<file path="config.mk">
export PLATFORM = asap7
export DESIGN_NAME = control_lecturas_rafaga_mem_externa
export DESIGN_NICKNAME = d
export VERILOG_FILES = /design/src/rtl/control_lecturas_rafaga_mem_externa_pkg.sv /design/src/rtl/control_lecturas_rafaga_mem_externa_generador_direcciones_2d.sv /design/src/rtl/control_lecturas_rafaga_mem_externa.sv
export SDC_FILE = /design/constraint.sdc
export NUM_CORES = 1
export LEC_CHECK = 0
export BUFFER_PORTS_ARGS = -buffer_cell BUFx2_ASAP7_75t_R
export CAP_MARGIN = 20
export CELL_PAD_IN_SITES_DETAIL_PLACEMENT = 0
export CELL_PAD_IN_SITES_GLOBAL_PLACEMENT = 1
export CORE_MARGIN = 0.75
export CORE_UTILIZATION = 52
export CORNER = TC
export DETAILED_ROUTE_END_ITERATION = 8
export GPL_ROUTABILITY_DRIVEN = 0
export PLACE_DENSITY_LB_ADDON = 0.1
export SLEW_MARGIN = 20
export SYNTH_ARGS = -nofsm -noshare
export SYNTH_HDL_FRONTEND = slang
export SYNTH_HIERARCHICAL = 1
export SYNTH_MINIMUM_KEEP_SIZE = 0
export SYNTH_SLANG_ARGS = --single-unit
</file>
<file path="constraint.sdc">
# times in ps, capacitances in fF
create_clock -name clk -period 830 [get_ports clk]
set_input_delay 166 -clock clk [delete_from_list [all_inputs] [get_ports clk]]
set_output_delay 166 -clock clk [all_outputs]
set_load 1 [all_outputs]
</file>
<file path="src/rtl/control_lecturas_rafaga_mem_externa_pkg.sv">
// Shared FSM encoding, default widths and small helpers for the burst-read controller.
package control_lecturas_pkg;

  localparam int BITS_DIRECCION_DEF    = 21;
  localparam int BITS_CONTADOR_DEF     = 12;
  localparam int BYTES_POR_PALABRA_DEF = 4;
  localparam int MAX_PENDIENTES_DEF    = 4;
  localparam int BITS_ESPACIO_DEF      = 8;

  typedef enum logic [1:0] {
    E_INICIO = 2'd0,
    E_EMITIR = 2'd1,
    E_DRENAR = 2'd2,
    E_FIN    = 2'd3
  } estado_t;

  function automatic int max_int(input int a, input int b);
    return (a > b) ? a : b;
  endfunction

endpackage

</file>
<file path="src/rtl/control_lecturas_rafaga_mem_externa_generador_direcciones_2d.sv">
// 2-D window address walker: latches base/pitch/dimensions on cargar_i and
// steps one word per avanzar_i, jumping to the next row start at end of row.
module generador_direcciones_2d
  import control_lecturas_pkg::*;
#(
  parameter int BITS_DIRECCION    = BITS_DIRECCION_DEF,
  parameter int BITS_CONTADOR     = BITS_CONTADOR_DEF,
  parameter int BYTES_POR_PALABRA = BYTES_POR_PALABRA_DEF
) (
  input  logic                      clk,
  input  logic                      reset_n,
  input  logic                      cargar_i,
  input  logic                      avanzar_i,
  input  logic [BITS_DIRECCION-1:0] direccion_inicio_i,
  input  logic [BITS_DIRECCION-1:0] paso_fila_i,
  input  logic [BITS_CONTADOR-1:0]  filas_i,
  input  logic [BITS_CONTADOR-1:0]  palabras_por_fila_i,
  output logic [BITS_DIRECCION-1:0] direccion_o,
  output logic                      ultima_palabra_o
);

  localparam logic [BITS_DIRECCION-1:0] INC_PALABRA = BITS_DIRECCION'(BYTES_POR_PALABRA);
  localparam logic [BITS_CONTADOR-1:0]  UNO         = BITS_CONTADOR'(1);

  logic [BITS_DIRECCION-1:0] base_fila_q, base_fila_d;
  logic [BITS_DIRECCION-1:0] direccion_q, direccion_d;
  logic [BITS_DIRECCION-1:0] paso_q;
  logic [BITS_CONTADOR-1:0]  col_q, col_d;
  logic [BITS_CONTADOR-1:0]  fila_q, fila_d;
  logic [BITS_CONTADOR-1:0]  ppf_q, filas_q;
  logic                      fin_columna;

  assign fin_columna      = (col_q == (ppf_q - UNO));
  assign ultima_palabra_o = fin_columna && (fila_q == (filas_q - UNO));
  assign direccion_o      = direccion_q;

  // All address arithmetic wraps naturally at BITS_DIRECCION.
  always_comb begin
    base_fila_d = base_fila_q;
    direccion_d = direccion_q;
    col_d       = col_q;
    fila_d      = fila_q;
    if (cargar_i) begin
      base_fila_d = direccion_inicio_i;
      direccion_d = direccion_inicio_i;
      col_d       = '0;
      fila_d      = '0;
    end else if (avanzar_i) begin
      if (fin_columna) begin
        col_d       = '0;
        fila_d      = fila_q + UNO;
        base_fila_d = base_fila_q + paso_q;
        direccion_d = base_fila_q + paso_q;
      end else begin
        col_d       = col_q + UNO;
        direccion_d = direccion_q + INC_PALABRA;
      end
    end
  end

  always_ff @(posedge clk or negedge reset_n) begin
    if (!reset_n) begin
      base_fila_q <= '0;
      direccion_q <= '0;
      paso_q      <= '0;
      col_q       <= '0;
      fila_q      <= '0;
      ppf_q       <= '0;
      filas_q     <= '0;
    end else begin
      base_fila_q <= base_fila_d;
      direccion_q <= direccion_d;
      col_q       <= col_d;
      fila_q      <= fila_d;
      if (cargar_i) begin
        paso_q  <= paso_fila_i;
        ppf_q   <= palabras_por_fila_i;
        filas_q <= filas_i;
      end
    end
  end

endmodule

</file>
<file path="src/rtl/control_lecturas_rafaga_mem_externa.sv">
// Burst-read controller fetching a filas x palabras_por_fila window over an Avalon-style
// read port with credit flow control. Optional abort input: CONTROL_LECTURAS_ABORTAR_EN.
module control_lecturas_rafaga_mem_externa
  import control_lecturas_pkg::*;
#(
  parameter int BITS_DIRECCION    = BITS_DIRECCION_DEF,
  parameter int BITS_CONTADOR     = BITS_CONTADOR_DEF,
  parameter int BYTES_POR_PALABRA = BYTES_POR_PALABRA_DEF,
  parameter int MAX_PENDIENTES    = MAX_PENDIENTES_DEF,
  parameter int BITS_ESPACIO      = BITS_ESPACIO_DEF
) (
  input  logic                      clk,
  input  logic                      reset_n,
  input  logic                      iniciar,
  input  logic [BITS_DIRECCION-1:0] direccion_inicio,
  input  logic [BITS_CONTADOR-1:0]  filas,
  input  logic [BITS_CONTADOR-1:0]  palabras_por_fila,
  input  logic [BITS_DIRECCION-1:0] paso_fila,
  input  logic [BITS_ESPACIO-1:0]   buf_espacio_libre,
  input  logic                      mem_waitrequest,
  input  logic                      lectura_mem_completada,
`ifdef CONTROL_LECTURAS_ABORTAR_EN
  input  logic                      abortar,
`endif
  output logic                      read_mem,
  output logic [BITS_DIRECCION-1:0] address_mem,
  output logic                      save_mem_data,
  output logic                      ocupado,
  output logic                      fin,
  output logic                      error_respuesta
);

  localparam int BITS_PEND = $clog2(MAX_PENDIENTES + 1);
  localparam int BITS_CMP  = max_int(BITS_PEND, BITS_ESPACIO);
  localparam logic [BITS_PEND-1:0] PEND_MAX = BITS_PEND'(MAX_PENDIENTES);
  localparam logic [BITS_PEND-1:0] PEND_UNO = BITS_PEND'(1);

  estado_t                  estado_q;
  logic [BITS_PEND-1:0]     pendientes_q, pendientes_d;
  logic                     read_mem_q;
  logic                     fin_q;
  logic                     error_q;

  logic                     aceptada;
  logic                     decrementa;
  logic                     error_evento;
  logic                     puede_emitir;
  logic                     dims_validas;
  logic                     arranque;
  logic                     ultima_palabra;
  logic                     parar;
  logic [BITS_DIRECCION-1:0] direccion_gen;

  assign aceptada     = read_mem_q && !mem_waitrequest;
  assign decrementa   = lectura_mem_completada && (pendientes_q != '0);
  assign error_evento = lectura_mem_completada && (pendientes_q == '0);
  assign dims_validas = (filas != '0) && (palabras_por_fila != '0);
  assign arranque     = (estado_q == E_INICIO) && iniciar;

  always_comb begin
    pendientes_d = pendientes_q;
    if (aceptada && !decrementa)
      pendientes_d = pendientes_q + PEND_UNO;
    else if (!aceptada && decrementa)
      pendientes_d = pendientes_q - PEND_UNO;
  end

  // Issue rule looks at next-cycle occupancy so back-to-back requests stay within the credit.
  assign puede_emitir = (pendientes_d < PEND_MAX) &&
                        (BITS_CMP'(buf_espacio_libre) > BITS_CMP'(pendientes_d));

`ifdef CONTROL_LECTURAS_ABORTAR_EN
  logic aborto_q;

  // Remembers an abort seen while a request was still stalled.
  always_ff @(posedge clk or negedge reset_n) begin
    if (!reset_n)
      aborto_q <= 1'b0;
    else if (estado_q != E_EMITIR)
      aborto_q <= 1'b0;
    else if (abortar)
      aborto_q <= 1'b1;
  end

  assign parar = abortar || aborto_q;
`else
  assign parar = 1'b0;
`endif

  generador_direcciones_2d #(
    .BITS_DIRECCION    (BITS_DIRECCION),
    .BITS_CONTADOR     (BITS_CONTADOR),
    .BYTES_POR_PALABRA (BYTES_POR_PALABRA)
  ) u_generador (
    .clk                 (clk),
    .reset_n             (reset_n),
    .cargar_i            (arranque),
    .avanzar_i           (aceptada),
    .direccion_inicio_i  (direccion_inicio),
    .paso_fila_i         (paso_fila),
    .filas_i             (filas),
    .palabras_por_fila_i (palabras_por_fila),
    .direccion_o         (direccion_gen),
    .ultima_palabra_o    (ultima_palabra)
  );

  always_ff @(posedge clk or negedge reset_n) begin
    if (!reset_n) begin
      estado_q     <= E_INICIO;
      pendientes_q <= '0;
      read_mem_q   <= 1'b0;
      fin_q        <= 1'b0;
      error_q      <= 1'b0;
    end else begin
      pendientes_q <= pendientes_d;
      fin_q        <= 1'b0;
      if (error_evento)
        error_q <= 1'b1;
      case (estado_q)
        E_INICIO: begin
          if (iniciar) begin
            error_q <= 1'b0;
            if (dims_validas) begin
              estado_q   <= E_EMITIR;
              read_mem_q <= puede_emitir;
            end else begin
              estado_q <= E_FIN;
            end
          end
        end
        E_EMITIR: begin
          // A raised request is never withdrawn; decisions happen only when the port is free.
          if (aceptada) begin
            if (ultima_palabra || parar) begin
              read_mem_q <= 1'b0;
              estado_q   <= E_DRENAR;
            end else begin
              read_mem_q <= puede_emitir;
            end
          end else if (!read_mem_q) begin
            if (parar)
              estado_q <= E_DRENAR;
            else
              read_mem_q <= puede_emitir;
          end
        end
        E_DRENAR: begin
          if (pendientes_d == '0)
            estado_q <= E_FIN;
        end
        E_FIN: begin
          fin_q    <= 1'b1;
          estado_q <= E_INICIO;
        end
        default: estado_q <= E_INICIO;
      endcase
    end
  end

  assign read_mem        = read_mem_q;
  assign address_mem     = direccion_gen;
  assign save_mem_data   = lectura_mem_completada;
  assign ocupado         = (estado_q != E_INICIO);
  assign fin             = fin_q;
  assign error_respuesta = error_q;

endmodule

</file>
==> impl_metrics.csv, run 1 <==
group,metric,value,unit
cts,clockBufferDepth,2,
synth,synth_comb_area_leader,"compound AO/OA/AOI/OAI gates",
layout,seq_area,45.1,sq um
place,port_buffers,104,
run_status,outcome,"completed",
synth,synthSimpleGateAreaFrac,20.6,%
global_route,grt_pass1_vias,7649,
timing,rsz0062_at_grt,"false",
layout,antenna_cells,0,
setup_path,cp_max_fo,33,
setup_path,worst_setup_path_end_kind,"flip-flop",
place,placed_area,131,sq um
setup_path,critPathTopFamily,"simple AND/OR/NAND/NOR gates",
drt,post_drt_wl_per_cell,2.06,microns
hold_path,hp-class,"reg -> reg",
global_route,grt_max_degree,118,
die,pin_count,105,
die,die_h,16.6,microns
setup_path,r2r_start,"u_generador/ppf_q[1]",
timing,finalHoldViolations,0,
timing,max_clock_freq,1960,MHz
synth,synth_xor_area_share,10.2,%
synth,yosys_warnings,33,
synth,synth_cell_types,44,
layout,final_nets,1132,
pwr,fin_total_pwr,917,uW
cts,cts_made_buffers,17,
hold_path,hold_path_end,"u_generador/direccion_o[1]",
global_route,grt_pass1_wl,3810,microns
drt,drc,0,
timing,tightest_slew,219,ps
synth,synth_fa_ha_area_share,2.06,%
synth,synth_most_common_cell,"DFFASRHQNx1",
die,dieArea,275,sq um
setup_path,r2r_end,"u_generador/base_fila_q[15]",
timing,tns,0,ps
layout,syn_to_final_growth,15.6,%
cts,postCtsResizedCells,0,
layout,nFillCells,1252,
pwr,p_leak,95.2,nW
setup_path,crit_arrival,585,ps
drt,dr.pass1.iters,4,
timing,timing.final.crit_period,511,ps
cts,post_cts.repair.setup_buffers,0,
synth,ys_ff_latch,119,
place,dp_hpwl,1730,microns
setup_path,max_stage_delay,82,ps
hold_path,min_from,"u_generador/direccion_o[1]",
timing,slew_violations,0,
cts,cts_root_buf,"BUFx4",
timing,slew_headroom,31.5,%
setup_path,worstPathCellList,"AND5x2 -> XNOR2x2 -> OR4x1 -> OR4x1 -> OR4x2 -> AND2x2 -> AO22x1 -> OR3x1",
setup_path,ff2ff_setup_slack,319,ps
synth,synth_compound_area_share,22.6,%
layout,multi_input_area,65.5,sq um
pwr,peakVddDrop,0.00171,V
timing,fin_skew,5.28,ps
setup_path,required,904,ps
timing,finalSetupViolCount,0,
timing,fin_crit_sh,61.5,%
drt,via_per_inst,7.39,
global_route,gr-total-overflow,0,
cts,h-tree-depth,4,
setup_path,crit_slowest_cell,"DFFASRHQNx1",
setup_path,path_class,"reg -> reg",
layout,final_layout_size_suffix_gt1_share,33.3,%
setup_path,worstSetupStartpointType,"flip-flop",
global_route,grt.total_usage,10.7,%
synth,ys_async_sr_fraction,100,%
cts,cts.sinks,119,
synth,synth_seq_area_share,38.2,%
cts,insertion_delay,83,ps
synth,syn_avg_cell_area,0.139,sq um
layout,fin_area,137,sq um
synth,syn_area,118,sq um
synth,synth_area_leaders,"DFFASRHQNx1, AO21x1, XNOR2x2, XOR2x2, NOR2x1",
pwr,p_per_area,6710,mW/mm^2
cts,clk_pin_slew,14,ps
cts,hold_buffers,0,
setup_path,rr_worst_depth,8,
drt,num_vias,8687,
drt,wl,2420,microns
synth,synth_top_cell_by_area,"DFFASRHQNx1",
die,rows,55,
setup_path,path_buf_inv,0,
drt,initialDrtViolationCount,283,
die,initial_utilization,52.8,%
die,die_w,16.6,microns
setup_path,crit_top_cell,"OR4x1",
synth,ys.flop_type,"DFFASRHQNx1",
hold_path,hold_depth,1,
drt,postRouteAntennaNets,0,
synth,synth_top_area_share,38.2,%
cts,cts_tree,"done",
run,maxCapViolCount,0,
synth,synth_common_cells,"DFFASRHQNx1, AO21x1, INVx1",
synth,netlist_instances,851,
die,design.core.area,224,sq um
through the flow:
| step | setup WS [ps] | cells | hold WS [ps] | util [%] |
|---|---|---|---|---|
| after floorplan | 393 | 968 | 54.8 | - |
| after global placement | 270 | 1143 | 62.0 | 58.7 |
| after detailed placement | 269 | 1143 | 62.5 | 58.7 |
| after CTS | 324 | 1175 | 63.9 | 61.1 |
| after global routing | 310 | 1175 | 64.9 | 61.1 |
| final | 319 | 1175 | 62.6 | 61.1 |
sequential cells by signal, indices dropped and copies added, names as in the netlist:
| signal | cells |
|---|---|
| u_generador/fila_q | 12 |
| pendientes_q | 3 |
| u_generador/col_q | 12 |
| u_generador/ppf_q | 12 |
| u_generador/direccion_o | 21 |
| error_respuesta | 1 |
| read_mem | 1 |
| u_generador/filas_q | 12 |
| u_generador/paso_q | 21 |
| fin | 1 |
| u_generador/base_fila_q | 21 |
| estado_q | 2 |
power breakdown:
part           leakage, nW  switching, mW  total [mW]  internal, mW
Sequential            19.4         0.0803       0.298         0.218
Clock                 7.67         0.0716       0.195         0.124
Combinational         68.1          0.181       0.424         0.243
Total                 95.2          0.333       0.917         0.584
placed cells by master (no fill, tap or decap), types with 5 or more instances in the layout:
cell type and n:
OA211x2 16, AO32x1 15, NAND3x1 5, NAND2x1 25
TIEHIx1 119, OAI21x1 21, AND3x1 23, INVx1 100
MAJx2 17, OR5x1 5, XOR2x2 31, NOR2x1 55
AO222x2 9, OR4x1 16, OR2x2 24, AOI21x1 5
BUFx2 107, BUFx10 21, AO21x1 107, OA21x2 20
XNOR2x2 44, DFFASRHQNx1 119, AND5x1 6, OR3x1 39
OAI22x1 5, AND2x2 38, AND4x1 15, AO221x1 17
final cells by class:
| cell class | instances | area share, % |
|---|---|---|
| flip-flops and latches | 119 | 33.0 |
| tie cells | 119 | 3.81 |
| clock buffers | 28 | 3.68 |
| well taps | 110 | 2.35 |
| clock inverters | 4 | 0.235 |
| multi-input cells | 588 | 47.9 |
| repair buffers | 107 | 5.79 |
| inverters | 100 | 3.20 |
how the worst max path moves through the flow:
| stage | from | end | slack (ps) | cells after the start |
|---|---|---|---|---|
| after floorplan | iniciar | u_generador/direccion_o[13] | 393 | 9 |
| after global placement | iniciar | u_generador/direccion_o[15] | 270 | 7 |
| after detailed placement | iniciar | u_generador/direccion_o[15] | 269 | 7 |
| after CTS | u_generador/ppf_q[1] | u_generador/base_fila_q[15] | 324 | 8 |
| after global routing | u_generador/ppf_q[1] | u_generador/base_fila_q[15] | 310 | 8 |
| final | u_generador/ppf_q[1] | u_generador/base_fila_q[15] | 319 | 8 |
kinds of logic (layout without fill, tap and decap cells):
| family | count (synthesis) | after routing |
|---|---|---|
| simple gates | 258 | 258 |
| fa+ha+maj | 18 | 18 |
| buf+inv | 142 | 239 |
| other cells | 2 | 119 |
| flops | 119 | 119 |
| compound gates | 237 | 237 |
| xor+xnor | 75 | 75 |
layer usage:
metal	wire length, microns	vias up	global-route usage [%]
M1	-	3264	-
M2	1010	4869	27.5
M3	1150	470	20.2
M4	196	84	2.10
M5	65	0	2.77
M6	0	0	0
M7	0	-	0
Power figures use the tool's default switching activity.
==> run 2: changes to the inputs <==
--- a/config.mk
+++ b/config.mk
@@ -10,7 +10,7 @@
 export CELL_PAD_IN_SITES_DETAIL_PLACEMENT = 0
 export CELL_PAD_IN_SITES_GLOBAL_PLACEMENT = 1
 export CORE_MARGIN = 0.75
-export CORE_UTILIZATION = 52
+export CORE_UTILIZATION = 43
 export CORNER = TC
 export DETAILED_ROUTE_END_ITERATION = 8
 export GPL_ROUTABILITY_DRIVEN = 0
==> constraint.sdc (replaced) <==
# times in ps, capacitances in fF
create_clock -name clk -period 440 [get_ports clk]
set_input_delay 88 -clock clk [delete_from_list [all_inputs] [get_ports clk]]
set_output_delay 88 -clock clk [all_outputs]
set_load 1 [all_outputs]
==> run 2 against run 1 <==
Net effect: sequential power is 84% higher; register-to-register slack worse by 300 ps; cell area is 2.3% higher; combinational power is 98% higher; critical path depth is 1 higher; utilization is 9.7 points lower; clock skew hardly changed; clock-buffer cell count stayed put; routed wire length is 5.4% higher; die area is 19% higher; total power is 92% higher.
==> impl_metrics.csv, run 2 (synthesis gave the netlist of run 1 again) <==
group,metric,value,unit
layout,fin_area,140,sq um
timing,tightest_slew,207,ps
layout,final_layout_size_suffix_gt1_share,35.0,%
setup_path,worst_setup_path_end_kind,"flip-flop",
global_route,grt_pass1_vias,7905,
global_route,grt_most_used_layer,"M2",
timing,rsz0062_at_grt,"false",
global_route,grt_pass1_wl,3970,microns
drt,wl,2550,microns
drt,via_per_inst,7.14,
layout,final_cell_mix,"DFFASRHQNx1, TIEHIx1, AO21x1, BUFx2, INVx1",
setup_path,r2r_end,"u_generador/fila_q[1]",
cts,insertion_delay,84,ps
place,dp_hpwl,1890,microns
global_route,grt_max_degree,117,
setup_path,worstSetupEndpoint,"u_generador/fila_q[1]",
cts,clockBufferDepth,2,
pwr,fin_total_pwr,1.76,mW
die,rows,61,
timing,finalHoldViolations,0,
timing,fin_crit_sh,96.6,%
setup_path,path_class,"reg -> reg",
pwr,p_leak,99.8,nW
timing,max_clock_freq,2350,MHz
pwr,p_per_area,12600,mW/mm^2
cts,cts_made_buffers,17,
drt,drc,0,
drt,postRouteAntennaNets,0,
setup_path,rr_worst_depth,9,
global_route,grtUsagem4,2.33,%
cts,cts_tree,"done",
cts,clk_pin_slew,14,ps
run,maxCapViolCount,0,
place,port_buffers,104,
timing,tns,0,ps
layout,syn_to_final_growth,18.3,%
die,die_w,18.1,microns
setup_path,required,504,ps
timing,holdWs,20.0,ps
layout,final_nets,1160,
hold_path,hp-class,"in -> async",
global_route,use_m3,18.6,%
die,pin_count,105,
timing,slew_violations,0,
timing,timing.final.crit_period,425,ps
timing,fin_skew,5.26,ps
setup_path,cp_max_fo,14,
setup_path,worstSetupStartpointType,"flip-flop",
pwr,peakVddDrop,0.00454,V
layout,nFillCells,1545,
drt,post_drt_wl_per_cell,2.10,microns
drt,num_vias,8677,
cts,cts.sinks,119,
die,design.core.area,272,sq um
global_route,gr-total-overflow,0,
drt,initialDrtViolationCount,243,
setup_path,worstSetupStartpoint,"u_generador/ppf_q[2]",
global_route,use_m2,24.4,%
global_route,grt.total_usage,9.67,%
timing,finalSetupViolCount,0,
cts,h-tree-depth,4,
cts,cts_root_buf,"BUFx4",
setup_path,crit_arrival,489,ps
setup_path,ff2ff_setup_slack,15,ps
layout,antenna_cells,0,
setup_path,r2r_start,"u_generador/ppf_q[2]",
timing,slew_headroom,35.4,%
place,placed_area,134,sq um
drt,dr.pass1.iters,4,
cts,hold_buffers,0,
die,initial_utilization,43.4,%
die,die_h,18.1,microns
place,pre_cts_slack,8.61,ps
die,dieArea,327,sq um
timing,fin_ws,14.8,ps
run_status,outcome,"completed",
==> run 2: changes by cell type in the layout (fill, tap and decap cells not counted), sizes merged <==
cell	delta
BUF	+28
==> run 2: report_power, final <==
group / switching [mW] / total (mW) / internal, mW
registers: 0.139 / 0.549 / 0.410
logic: 0.359 / 0.840 / 0.481
clock network: 0.136 / 0.373 / 0.237
total: 0.634 / 1.76 / 1.13
==> run 2: what timing repair did <==
item                                   in CTS  in global routing
setup buffers                               0                  1
setup endpoints to repair                   0                 12
gates resized for setup                     0                  1
endpoints found under the hold margin       0                  0
==> run 2: critical path, stage by stage, from the launching register on <==
cell and delay, ps:
DFFASRHQNx1 71, AND5x2 51, XNOR2x2 38, OR4x1 32, OR4x1 53, OR4x2 58
AND2x4 29, BUFx6f 26, OAI21x1 13, OA211x2 29
==> run 2: worst min-delay path by stage <==
stage | startpoint | endpoint | cells past startpoint
after floorplan | u_generador/direccion_o[1] | u_generador/direccion_o[1] | 1
after global placement | u_generador/direccion_o[1] | u_generador/direccion_o[1] | 1
after detailed placement | u_generador/direccion_o[1] | u_generador/direccion_o[1] | 1
after CTS | paso_fila[16] | u_generador/paso_q[16] | 2
after global routing | paso_fila[9] | u_generador/paso_q[9] | 2
final | reset_n | u_generador/col_q[11] | 1
==> run 2: per-stage QoR <==
| step | utilization, % | cells |
|---|---|---|
| final | 51.4 | 1215 |
| after global routing | 51.4 | 1215 |
| after global placement | 49.3 | 1182 |
| after CTS | 51.3 | 1214 |
| after floorplan | - | 968 |
| after detailed placement | 49.3 | 1182 |
==> run 2: cell type report <==
| class | instances | area, sq um | share of cell area [%] |
|---|---|---|---|
| clock buffer | 28 | 5.10 | 3.65 |
| timing repair buffer | 135 | 10.6 | 7.58 |
| multi-input combinational | 588 | 65.5 | 46.9 |
| clock inverter | 4 | 0.321 | 0.229 |
| tie | 119 | 5.21 | 3.72 |
| sequential | 119 | 45.1 | 32.3 |
| inverter | 100 | 4.37 | 3.13 |
| tap | 122 | 3.56 | 2.54 |
==> run 2: routing by layer <==
layer  wire length, microns  vias up  share of wire (%)
M4                      165       84                6.5
M2                     1120     4882                 44
M6                        0        0                  0
M5                       65        0                2.5
M7                        0        -                  0
M3                     1200      391                 47
M1                        -     3320                  -
==> run 3: changes to the inputs <==
--- a/config.mk
+++ b/config.mk
@@ -10,7 +10,7 @@
 export CELL_PAD_IN_SITES_DETAIL_PLACEMENT = 0
 export CELL_PAD_IN_SITES_GLOBAL_PLACEMENT = 1
 export CORE_MARGIN = 0.75
-export CORE_UTILIZATION = 43
+export CORE_UTILIZATION = 40
 export CORNER = TC
 export DETAILED_ROUTE_END_ITERATION = 8
 export GPL_ROUTABILITY_DRIVEN = 0
==> run 3 against run 2 <==
Net effect: setup slack got worse by 5.4 ps; critical path depth unchanged; worst hold slack improved by 1.4 ps; sequential share of layout area increased by 0.18 points; first-iteration DRC count decreased by 20%; critical endpoint is now u_generador/base_fila_q[15]; cell area decreased by 0.55%; clock-buffer cell count decreased by 6; maximum frequency decreased by 1.3%; global-route usage decreased by 0.24 points; register-to-register slack got worse by 5 ps.
==> impl_metrics.csv, run 3 (synthesis gave the netlist of run 1 again) <==
group,metric,value,unit
die,pin_count,105,
timing,fin_crit_sh,97.9,%
die,die_h,18.7,microns
cts,hold_buffers,0,
layout,antenna_cells,0,
die,initial_utilization,40.5,%
hold_path,min_from,"paso_fila[14]",
drt,post_drt_wl_per_cell,2.21,microns
timing,tightest_slew,206,ps
cts,cts_root_buf,"BUFx4",
drt,drc,0,
setup_path,worstSetupStartpointType,"flip-flop",
die,dieArea,349,sq um
layout,final_cell_mix,"DFFASRHQNx1, TIEHIx1, AO21x1, BUFx2, INVx1",
drt,postRouteAntennaNets,0,
drt,via_per_inst,7.25,
setup_path,crit_arrival,507,ps
timing,finalHoldViolations,0,
timing,max_clock_freq,2320,MHz
pwr,p_leak,98.1,nW
setup_path,rr_worst_depth,9,
setup_path,worst_setup_path_end_kind,"flip-flop",
hold_path,hold_depth,2,
setup_path,required,516,ps
drt,dr.pass1.iters,4,
timing,holdWs,21.5,ps
timing,tns,0,ps
drt,wl_m2,1140,microns
cts,clk_pin_slew,15,ps
timing,slew_violations,0,
timing,rsz0062_at_grt,"false",
pwr,peakVddDrop,0.00406,V
cts,cts_tree,"done",
cts,insertion_delay,85,ps
place,dp.cells,1181,
run,maxCapViolCount,0,
timing,slew_headroom,35.7,%
timing,timing.final.crit_period,431,ps
global_route,grt_pass1_wl,4100,microns
die,design.core.area,292,sq um
layout,final_nets,1155,
drt,num_vias,8799,
cts,cts.sinks,119,
timing,fin_skew,5.33,ps
layout,syn_to_final_growth,17.6,%
hold_path,hp-class,"in -> reg",
global_route,grt_max_degree,117,
die,die_w,18.7,microns
run_status,outcome,"completed",
setup_path,ff2ff_setup_slack,9,ps
cts,h-tree-depth,4,
die,rows,63,
timing,finalSetupViolCount,0,
place,dp_hpwl,1960,microns
drt,initialDrtViolationCount,195,
cts,post_cts.repair.setup_buffers,0,
cts,cts_made_buffers,17,
setup_path,path_class,"reg -> reg",
drt,wl_m4,185,microns
setup_path,r2r_start,"u_generador/ppf_q[3]",
layout,nFillCells,1606,
cts,clockBufferDepth,2,
place,port_buffers,104,
pwr,fin_total_pwr,1.74,mW
setup_path,cp_max_fo,25,
layout,stdcell_count,1214,
setup_path,r2r_end,"u_generador/base_fila_q[15]",
drt,dr_wl_m3,1300,microns
layout,final_layout_size_suffix_gt1_share,34.7,%
cts,postCtsResizedCells,0,
global_route,gr-total-overflow,0,
global_route,grt.total_usage,9.43,%
drt,wl,2680,microns
global_route,grt_pass1_vias,7861,
hold_path,hold_path_end,"u_generador/paso_q[14]",
pwr,p_per_area,12500,mW/mm^2
## run 3: cell types whose count changed in the layout (fill, tap and decap cells not counted)
| cell | delta |
|---|---|
| AND2x2 | +1 |
| AND2x4 | -1 |
| BUFx10 | -3 |
| BUFx2 | -2 |
| BUFx3 | -5 |
| BUFx8 | -2 |
| INVx3 | +2 |
| INVx4 | +4 |
| OA31x2 | +1 |
## run 3: power breakdown
part / leakage (nW) / internal (mW) / switching, mW
Sequential: 19.4 / 0.410 / 0.141
Clock: 7.11 / 0.204 / 0.144
Combinational: 71.6 / 0.476 / 0.365
## run 3: how the worst max path moves through the flow
stage	startpoint	to	slack, ps	cells past startpoint
floorplan	u_generador/ppf_q[1]	read_mem	9	12
global placement	u_generador/ppf_q[3]	u_generador/base_fila_q[15]	14	9
detailed placement	u_generador/ppf_q[3]	u_generador/col_q[10]	15	9
CTS	u_generador/ppf_q[3]	u_generador/col_q[10]	12	9
global route	u_generador/ppf_q[3]	u_generador/base_fila_q[15]	2	9
finish	u_generador/ppf_q[3]	u_generador/base_fila_q[15]	9	9
## run 3: metal layers
metal  track usage, %  part of all wire (%)  up-vias
M7                  0                     0        -
M6                  0                     0        0
M5               1.95                   2.1        0
M4               2.36                   6.9       75
M3               18.3                    48      405
M2               23.6                    43     5006
M1                  -                     -     3313
## run 3: final cells by class
class / count / area, sq um / share of cell area (%)
flip-flops and latches: 119 / 45.1 / 32.4
repair buffers: 129 / 9.96 / 7.16
clock buffers: 22 / 4.20 / 3.02
inverters: 100 / 4.37 / 3.15
multi-input cells: 589 / 65.7 / 47.3
clock inverters: 10 / 0.816 / 0.587
well taps: 126 / 3.67 / 2.64
tie cells: 119 / 5.21 / 3.74
## run 3: metrics by stage
stage                     util, %  cell area (sq um)  setup slack (ps)
after floorplan                 -                123              9.20
after global placement       45.8                134              13.9
after detailed placement     45.8                134              15.3
after CTS                    47.5                139              12.4
after global routing         47.6                139              1.68
final                        47.6                139              9.42
## run 3: critical path, cell delays in order (launching register included)
cell and delay, ps:
DFFASRHQNx1 73, AND5x2 53, XNOR2x2 38, OR4x1 32, OR4x1 43, OR4x2 59, AND2x2 30, BUFx6f 28
AO22x1 33, OR3x1 29
